File: config.mk
export PLATFORM = ihp-sg13g2
export DESIGN_NAME = ring_johnson_counter
export DESIGN_NICKNAME = d
export VERILOG_FILES = /design/src/rtl/ring_johnson_counter.sv
export SDC_FILE = /design/constraint.sdc
export NUM_CORES = 1
export LEC_CHECK = 0
export BUFFER_PORTS_ARGS = -buffer_cell sg13g2_buf_2
export CORE_AREA = 20 20 83 86
export DETAILED_ROUTE_END_ITERATION = 7
export DIE_AREA = 0 0 103 106
export PLACE_DENSITY = 0.31
export SYNTH_ARGS = -nofsm -noshare
export SYNTH_HDL_FRONTEND = slang
export SYNTH_SLANG_ARGS = --single-unit
File: constraint.sdc
create_clock -name clk -period 1.1 [get_ports clk]
set_input_delay 0.11 -clock clk [delete_from_list [all_inputs] [get_ports clk]]
set_output_delay 0.11 -clock clk [all_outputs]
set_load 0.01 [all_outputs]
File: src/rtl/ring_johnson_counter.sv
// Selectable ring / Johnson shift counter: rj=0 rotates a single one, rj=1 shifts in the inverted MSB.
// Optional macro RJ_SELF_CORRECT_EN clears q on any edge where it is illegal for the selected mode.
module ring_johnson_counter #(
    parameter int unsigned WIDTH = 4
) (
    output logic [WIDTH-1:0] q,
    input  logic             clk,
    input  logic             rst,
    input  logic             rj
);

    typedef enum logic {
        MODE_RING    = 1'b0,
        MODE_JOHNSON = 1'b1
    } mode_e;

    localparam logic [WIDTH-1:0] ONE = {{(WIDTH-1){1'b0}}, 1'b1};

    if (WIDTH < 2 || WIDTH > 32) begin : g_width_check
        $error("ring_johnson_counter: WIDTH must be in 2..32");
    end

    mode_e            mode;
    logic [WIDTH-1:0] state_q;
    logic [WIDTH-1:0] state_d;
    logic [WIDTH-1:0] ring_next;
    logic [WIDTH-1:0] john_next;

    assign mode = mode_e'(rj);

    always_comb begin
        ring_next = '0;
        john_next = '0;
        if (state_q == '0) begin
            ring_next = ONE;
        end else begin
            ring_next = {state_q[WIDTH-2:0], state_q[WIDTH-1]};
        end
        john_next = {state_q[WIDTH-2:0], ~state_q[WIDTH-1]};
    end

`ifdef RJ_SELF_CORRECT_EN
    logic [WIDTH-1:0] state_dec;
    logic [WIDTH-1:0] state_inc;
    logic [WIDTH-1:0] state_inv;
    logic [WIDTH-1:0] state_inv_inc;
    logic             ring_legal;
    logic             john_legal;

    // One-hot-or-zero: clearing the lowest set bit leaves nothing.
    // Johnson-legal: q or ~q has the form 0..01..1, i.e. x & (x+1) == 0.
    always_comb begin
        state_dec     = state_q - ONE;
        state_inc     = state_q + ONE;
        state_inv     = ~state_q;
        state_inv_inc = state_inv + ONE;
        ring_legal    = ((state_q & state_dec) == '0);
        john_legal    = ((state_q & state_inc) == '0) || ((state_inv & state_inv_inc) == '0);
    end

    always_comb begin
        state_d = '0;
        unique case (mode)
            MODE_RING:    state_d = ring_legal ? ring_next : '0;
            MODE_JOHNSON: state_d = john_legal ? john_next : '0;
            default:      state_d = '0;
        endcase
    end
`else
    always_comb begin
        state_d = '0;
        unique case (mode)
            MODE_RING:    state_d = ring_next;
            MODE_JOHNSON: state_d = john_next;
            default:      state_d = '0;
        endcase
    end
`endif

    always_ff @(posedge clk or negedge rst) begin
        if (!rst) begin
            state_q <= '0;
        end else begin
            state_q <= state_d;
        end
    end

    assign q = state_q;

endmodule

## After elaboration in Yosys (flattened, before gate mapping)

Cells that the tools add are included.
W data, S select, Z words.

- Word-level logic and storage cells: 6
- Output and inout port bits: 4
- Input bits: 3
- Flip-flop bits (word level): 4

- Mux-type cells: 2
- Reduce and logical (&&, ||, !) cells: 1
- Bitwise gates (word level): 2

Operator list:

| kind | number |
|---|---|
| $pmux W4 S2 | 1 |
| $logic_not A4 Y1 | 1 |
| $mux W4 | 1 |
| $not A1 Y1 | 2 |

## Longest topological paths before layout

Gate-level depths: netlist of the first run.

- Depth in word-level cells: 3
- Depth in mapped cells: 2
- Depth with buffers taken out: 2

## Least setup slack after synthesis of the first run

OpenSTA, ideal clock, no wires.

- Path type: register to register
- Start: register state_q[3], in the netlist q[3]
- End: register state_q[0], in the netlist q[0]
- Data required time: 982 ps
- Library setup time: 118 ps
- Period minus slack after synthesis: 526 ps
- Stages on the path, launching flop included: 3
- Setup slack: 574 ps
- Path buffers: 0
- Arrival time: 408 ps
- Cell sequence: dfrbpq_1 -> nor4_2 -> nand2b_1

- Word-level cells in the longest chain between the ends: 3
- Elaborated cells between the ends (all ways): 4
- Those cells by class: 2 x mux; 1 x bitwise; 1 x reduce/logical

RTL lines:

| element | line | text |
|---|---|---|
| start, declared | 24 | `logic [WIDTH-1:0] state_q;` |
| start signal, assigned | 84 | `state_q <= state_d;` |
| $logic_not A4 Y1 | 34 | `if (state_q == '0) begin` |
| $mux W4 | 34 |  |
| $pmux W4 S2 (*) | 72 | `unique case (mode)` |
| named net state_d[0] | 25 | `logic [WIDTH-1:0] state_d;` |

The timed path passes the listed nets; every way through them passes the cells marked *.

## Final worst setup path of the first run

- Start: register state_q[1], in the netlist q[1]
- End: output port q[1]

RTL lines:

| element | line | text |
|---|---|---|
| end, declared | 6 | `output logic [WIDTH-1:0] q,` |

No word-level cell between the ends.

==> flow_summary.toml, run 1 <==
[logic_synthesis]
syn_area_sq_um = 263
ys.flop_type = "dfrbpq_1"
synth_top_area_cell = "dfrbpq_1"
ys_seq_elements = 4
synth.net_count = 13
synth_warnings = 1
avgSynthCellArea_sq_um = 26.3
yosysMostFrequentCell = "dfrbpq_1"
synth_cells = 10
synth_common_cells = "dfrbpq_1 (4), buf_1 (3), nand2b_1 (1), nor4_2 (1), xnor2_1 (1)"
seq_area_frac_synth_pct = 74.5
synth_cell_type_count = 5
synth_top_area_share_pct = 74.5
yosys-top-cells-area = "dfrbpq_1 (74%), buf_1 (8.3%), nor4_2 (8.3%)"

[route]
drc_errors = 0
drt_iter0_drc = 14
wire_per_inst_um = 36.3
vias_per_cell = 5.25
dr.pass1.iters = 2
wirelength_um = 581
routed-via-count = 84
antenna_left = 0

[clocking]
cts_setup_buffers = 0
cts_hold_buf = 0
cts_buffer_depth = 2
clock-sinks = 4
post_cts_resized = 0
cts_tree = "done"
cts_root_buf = "buf_2"
clock_latency_ns = 0.14
clkTransAtPathRegs_ns = 0.03
cts_buffers = 3
htree_levels = 1

[floorplan]
num_io_pins = 7
num_rows = 16
dieArea_sq_um = 10900
core-area_sq_um = 3770
n_tap_cell = 0
fp.dieW_um = 103
dieHeight_um = 106
initial_core_util_pct = 6.97

[setup_path]
cp-endpoint = "q[1]"
critical_path.endpoint_type = "output pin"
critical-path-top-delay-family = "flip-flops"
worstSetupPathType = "reg2out"
rr_endpoint = "q[0]"
crit_cells = 1
worstSetupStartpointType = "register"
cp_slowest_cell = "dfrbpq_1"
ff2ff_setup_slack_ns = 0.55
cp.required_ns = 0.99
rr_startpoint = "q[3]"
crit_buf_inv = 1
rr_worst_depth = 2
critPathLaunch = "q[1]"
slowest_delay_ns = 0.21
critical_path.cell_chain = "buf_2"
cp.arrival_ns = 0.45
path_max_fanout = 3

[sta]
max_freq_mhz = 1780
whs_ns = 0.167
drv_fanout = 0
fin_crit_sh_pct = 51.1
fin_crit_ns = 0.562
final.setup_skew_ns = 0.00218
finalHoldViolations = 0
setup_viol_count_final = 0
drv_slew = 0
finalSetupTns_ns = 0
rsz0062_at_grt = "no"
tightest_slew_ns = 0.0965
slew_headroom_pct = 96.2

[grt]
grt_pass1_wl_um = 871
antenna_found_initial = 0
grt_overflow = 0
grt_max_degree = 5
grt_pass1_vias = 105
grt.total_usage_pct = 0.906

[layout]
fin_util_pct = 8.56
n_antenna_cell = 0
fin_area_sq_um = 323
num-nets-final = 21
area_delta_synth_final_pct = 22.8
drive_above_1_share_pct = 62.5
largest_reg_flops = 4

[place]
place_area_sq_um = 296
io_buffers = 6
gp_congestion = 0.511

[outcome]
status = "completed"

[flow_run]
drv_cap = 0

[worst_hold_path]
hold_class = "in2async"

[power_and_ir_drop]
ir_drop_mv = 0.409
finalPower_mw = 0.526
power-per-cell-area_nw_per_um2 = 1630
power.leakage_nw = 215
-- placed cells by master, fill, tap and decap left out --
cell type  netlist  final
buf_2            0      9
dfrbpq_1         4      4
nor4_2           1      1
xnor2_1          1      1
nand2b_1         1      1
-- logic make-up (layout without fill, tap and decap cells) --
kind of cell              count (synthesis)  after routing  synth area share, %
xor gates and xnor gates                  1              1                 5.52
buffers and inverters                     3              9                 8.28
DFF                                       4              4                 74.5
and+or+nand+nor                           2              2                 11.7
-- worst min-delay path by stage --
stage,startpoint,end,slack (ns),depth (start not counted)
6_report,rst,q[3],0.17,1
5_1_grt,rst,q[3],0.17,1
4_1_cts,rst,q[3],0.17,1
3_5_place_dp,q[2],q[3],0.23,0
3_3_place_gp,q[1],q[2],0.22,0
2_1_floorplan,rst,q[0],0.21,0
-- metal layers --
metal | wire length, um | up-vias | track usage [%] | part of all wire (%)
Metal5 | 0 | - | 0 | 0
Metal4 | 0 | 0 | 0 | 0
Metal3 | 302 | 0 | 1.58 | 52
Metal2 | 279 | 38 | 2.11 | 48
Metal1 | - | 46 | - | -
-- area by class of cell --
| cell class | instances | area [sq um] |
|---|---|---|
| clock buffer | 3 | 27.2 |
| fill | 294 | 3450 |
| multi-input combinational | 3 | 45.4 |
| sequential | 4 | 196 |
| timing repair buffer | 6 | 54.4 |
-- report_power, final --
group          total [mW]  switching (mW)  internal (mW)
combinational      0.0971          0.0450         0.0521
sequential          0.338          0.0427          0.296
clock              0.0909          0.0375         0.0532
total               0.526           0.125          0.401
-- stage by stage --
step	worst slack, ns	std cells
after global placement	0.586	13
after global routing	0.503	16
after CTS	0.528	16
after floorplan	0.574	10
final	0.538	16
after detailed placement	0.557	13
Power figures use the tool's default switching activity.
==> inputs of run 2 (changes only) <==
- clock period: 1.1 -> 0.8 ns (I/O delays scaled with it)
==> run 2 against run 1 <==
  * Power increased by 37%
  * Setup slack got worse by 0.29 ns
  * Non-clock buffer count stayed put
  * Largest cell class unchanged
==> flow_summary.toml, run 2 (synthesis gave the netlist of run 1 again) <==
[setup_path]
critical_path.cell_chain = "nor4_2 -> nand2b_1"
critical_path.endpoint_type = "register"
cp_slowest_cell = "dfrbpq_1"
worstSetupStartpointType = "register"
path_max_fanout = 3
cp.arrival_ns = 0.57
cp.required_ns = 0.82
worstSetupPathType = "reg2reg"
critical-path-top-delay-family = "simple AND/OR/NAND/NOR gates"
crit_buf_inv = 0
slowest_delay_ns = 0.20

[clocking]
post_cts_resized = 0
clkTransAtPathRegs_ns = 0.03
cts_setup_buffers = 0
cts_tree = "done"
cts_hold_buf = 0
cts_buffer_depth = 2
cts_root_buf = "buf_2"
clock_latency_ns = 0.14
htree_levels = 1
cts_buffers = 3
clock-sinks = 4

[sta]
slew_headroom_pct = 95.7
fin_crit_ns = 0.548
tightest_slew_ns = 0.107
max_freq_mhz = 1820
drv_fanout = 0
fin_crit_sh_pct = 68.5
finalHoldViolations = 0
setup_viol_count_final = 0
drv_slew = 0
final.setup_skew_ns = 0.000970
finalSetupTns_ns = 0
rsz0062_at_grt = "no"

[layout]
num-nets-final = 21
seq_area_sq_um = 196
area_delta_synth_final_pct = 22.8
fill_cells = 296
largest_reg_flops = 4
drive_above_1_share_pct = 62.5
final_common_cell = "buf_2"
final_cells = 16
multi_input_area_sq_um = 45.4
n_antenna_cell = 0
layout_common_cells = "buf_2 (9), dfrbpq_1 (4), nor4_2 (1), xnor2_1 (1), nand2b_1 (1)"

[place]
io_buffers = 6
gp_congestion = 0.511
placed_cells = 13

[route]
vias_per_cell = 5.69
dr.pass1.iters = 2
drc_errors = 0
wire_per_inst_um = 33.1
antenna_left = 0
wl_metal2_um = 217
route.metal4.wl_um = 6
routed-via-count = 91
wirelength_um = 530
drt_iter0_drc = 24
dr_wl_metal3_um = 306

[grt]
antenna_found_initial = 0
grt_max_degree = 5
grt_pass1_vias = 104
grt.total_usage_pct = 0.819
grt_overflow = 0
grt_pass1_wl_um = 777

[power_and_ir_drop]
ir_drop_mv = 1.06
power-per-cell-area_nw_per_um2 = 2230
power.leakage_nw = 215

[outcome]
status = "completed"

[floorplan]
dieArea_sq_um = 10900
num_io_pins = 7
dieHeight_um = 106
num_rows = 16
n_tap_cell = 0
initial_core_util_pct = 6.97
fp.dieW_um = 103
core-area_sq_um = 3770

[worst_hold_path]
hold_class = "in2async"

[flow_run]
drv_cap = 0
==> run 2: final timing paths <==
path                       slack [ns]  from  depth (start not counted)    to
max                              0.25  q[3]                          2  q[0]
min                              0.14   rst                          1  q[2]
min reg2reg                      0.23  q[1]                          0  q[2]
max in group asynchronous        0.64   rst                          1  q[1]
max reg2reg                      0.25  q[3]                          2  q[0]
min in group clk                 0.16    rj                          3  q[0]
==> run 2: area by class of cell <==
cell class / count / area share (%)
Multi-Input combinational cell: 3 / 14.0
Clock buffer: 3 / 8.43
Timing Repair Buffer: 6 / 16.9
Sequential cell: 4 / 60.7
==> run 2: report_power, final <==
part | total, mW | switching [mW] | internal [mW]
Sequential | 0.462 | 0.0556 | 0.406
Clock | 0.122 | 0.0487 | 0.0730
Combinational | 0.136 | 0.0645 | 0.0718
==> run 2: stage by stage <==
step / worst slack [ns] / power (mW) / instance area [sq um] / hold slack (ns) / utilization, %
6_report: 0.252 / 0.720 / 323 / 0.140 / 8.56
5_1_grt: 0.221 / 0.757 / 323 / 0.141 / 8.56
4_1_cts: 0.251 / 0.727 / 323 / 0.141 / 8.56
3_5_place_dp: 0.264 / 0.600 / 296 / 0.226 / 7.84
3_3_place_gp: 0.285 / 0.593 / 296 / 0.218 / 7.84
2_1_floorplan: 0.274 / 0.528 / 263 / 0.177 / -
==> run 2: worst register-to-register path, stage by stage (launching register included) <==
cell      delay (ns)
dfrbpq_1        0.20
nor4_2          0.14
nand2b_1        0.09
==> run 2: per-layer routing <==
| layer | part of all wire (%) | global-route usage, % | vias up |
|---|---|---|---|
| Metal3 | 58 | 1.58 | 2 |
| Metal2 | 41 | 1.70 | 43 |
| Metal5 | 0 | 0 | - |
| Metal4 | 1.1 | 0 | 0 |
| Metal1 | - | - | 46 |
==> inputs of run 3 (changes only) <==
- ABC_AREA: unset -> 1
- PLACE_DENSITY: 0.31 -> 0.32
==> run 3 against run 2 <==
  * Maximum frequency up 4.0%
  * Count of clock-buffer cells in the layout unchanged
  * Global-route usage unchanged
  * Register-to-register slack better by 0.07 ns
  * Clock skew up 0.0016 ns
  * Flip-flop and latch count unchanged
  * Power down 29%
==> flow_summary.toml, run 3 <==
[outcome]
status = "completed"

[sta]
whs_ns = 0.144
finalSetupTns_ns = 0
fin_crit_ns = 0.527
drv_slew = 0
rsz0062_at_grt = "no"
final.setup_skew_ns = 0.00261
slew_headroom_pct = 97.0
max_freq_mhz = 1900
finalHoldViolations = 0
tightest_slew_ns = 0.0742
fin_crit_sh_pct = 65.9
drv_fanout = 0
setup_viol_count_final = 0

[setup_path]
crit_buf_inv = 1
critical-path-top-delay-family = "flip-flops"
path_max_fanout = 3
worstSetupPathType = "reg2out"
slowest_delay_ns = 0.21
cp.arrival_ns = 0.45
rr_worst_depth = 3
rr_endpoint = "q[0]"
rr_startpoint = "q[0]"
worstSetupStartpointType = "register"
critical_path.cell_chain = "buf_2"
critical_path.endpoint_type = "output pin"
cp.required_ns = 0.72
ff2ff_setup_slack_ns = 0.32
cp_slowest_cell = "dfrbpq_1"

[clocking]
cts_root_buf = "buf_2"
post_cts_resized = 0
htree_levels = 1
cts_hold_buf = 0
cts_buffers = 3
clock_latency_ns = 0.14
clock-sinks = 4
cts_setup_buffers = 0
cts_buffer_depth = 2
clkTransAtPathRegs_ns = 0.03
cts_tree = "done"

[route]
antenna_left = 0
dr.pass1.iters = 2
vias_per_cell = 5.30
drt_iter0_drc = 2
wire_per_inst_um = 26.2
dr_wl_metal3_um = 367
wl_metal2_um = 155
drc_errors = 0
wirelength_um = 523
route.metal4.wl_um = 0
routed-via-count = 106

[grt]
grt.total_usage_pct = 0.819
grt_pass1_vias = 123
grt_max_degree = 5
grt_pass1_wl_um = 806
grt_overflow = 0
antenna_found_initial = 0

[logic_synthesis]
synth_top_area_share_pct = 69.2
synth_top_area_cell = "dfrbpq_1"
seq_area_frac_synth_pct = 69.2
yosysMostFrequentCell = "dfrbpq_1"
synth_common_cells = "dfrbpq_1 (4), buf_1 (3), inv_1 (2), nor2_2 (2)"
yosys-top-cells-area = "dfrbpq_1 (69%), buf_1 (7.7%), nor2_2 (7.7%)"
ys_seq_elements = 4
ys.flop_type = "dfrbpq_1"
syn_area_sq_um = 283
synth.net_count = 17
synth_cells = 14
synth_warnings = 1
synth_cell_type_count = 7
avgSynthCellArea_sq_um = 20.2

[floorplan]
initial_core_util_pct = 7.50
num_io_pins = 7
dieArea_sq_um = 10900
fp.dieW_um = 103
n_tap_cell = 0
num_rows = 16
dieHeight_um = 106
core-area_sq_um = 3770

[layout]
final_cells = 20
drive_above_1_share_pct = 65.0
largest_reg_flops = 4
multi_input_area_sq_um = 54.4
fill_cells = 291
final_common_cell = "buf_2"
seq_area_sq_um = 196
n_antenna_cell = 0
layout_common_cells = "buf_2 (9), dfrbpq_1 (4), nor2_2 (2), inv_1 (2)"
area_delta_synth_final_pct = 21.2
fin_util_pct = 9.09
num-nets-final = 25

[place]
io_buffers = 6
gp_congestion = 0.497
placed_cells = 17

[power_and_ir_drop]
power.leakage_nw = 214
ir_drop_mv = 0.871
power-per-cell-area_nw_per_um2 = 1500
finalPower_mw = 0.514

[worst_hold_path]
hold_class = "in2async"

[flow_run]
drv_cap = 0
[run 3: cell types whose count changed after synthesis, sizes merged]
cell / change
nand2b: -1
nand2: +2
a21oi: +1
nor4: -1
nor2: +2
inv: +2
xnor2: -1
[run 3: power breakdown]
group / internal, mW / switching, mW
combinational: 0.0292 / 0.0315
clock: 0.0731 / 0.0512
sequential: 0.311 / 0.0184
[run 3: worst max path at each step]
stage | slack, ns | to | depth (start not counted) | from
after floorplan | 0.36 | q[0] | 3 | q[3]
after global placement | 0.33 | q[0] | 3 | q[2]
after detailed placement | 0.34 | q[0] | 3 | q[2]
after CTS | 0.27 | q[0] | 1 | q[0]
after global routing | 0.25 | q[3] | 1 | q[3]
final | 0.27 | q[0] | 1 | q[0]
[run 3: metal layers]
layer   part of all wire, %  vias to the layer above  global-route usage [%]
Metal5                    0                        -                       0
Metal3                   70                        0                    2.07
Metal1                    -                       55                       -
Metal2                   30                       51                    1.01
Metal4                    0                        0                       0
[run 3: final cells by class]
class | instances | share of cell area, %
Inverter | 2 | 3.17
Multi-Input combinational cell | 5 | 15.9
Clock buffer | 3 | 7.94
Timing Repair Buffer | 6 | 15.9
Sequential cell | 4 | 57.1
[run 3: metrics by stage]
| stage | area (sq um) | worst slack, ns |
|---|---|---|
| final | 343 | 0.273 |
| after global routing | 343 | 0.249 |
| after CTS | 343 | 0.268 |
| after detailed placement | 316 | 0.336 |
| after global placement | 316 | 0.328 |
| after floorplan | 283 | 0.356 |
[run 3: cells by family after synthesis]
| group | count (synthesis) | share of synthesized area [%] |
|---|---|---|
| DFF | 4 | 69.2 |
| buffers and inverters | 5 | 11.5 |
| and+or+nand+nor | 4 | 14.1 |
| AOI/OAI and AO/OA | 1 | 5.13 |
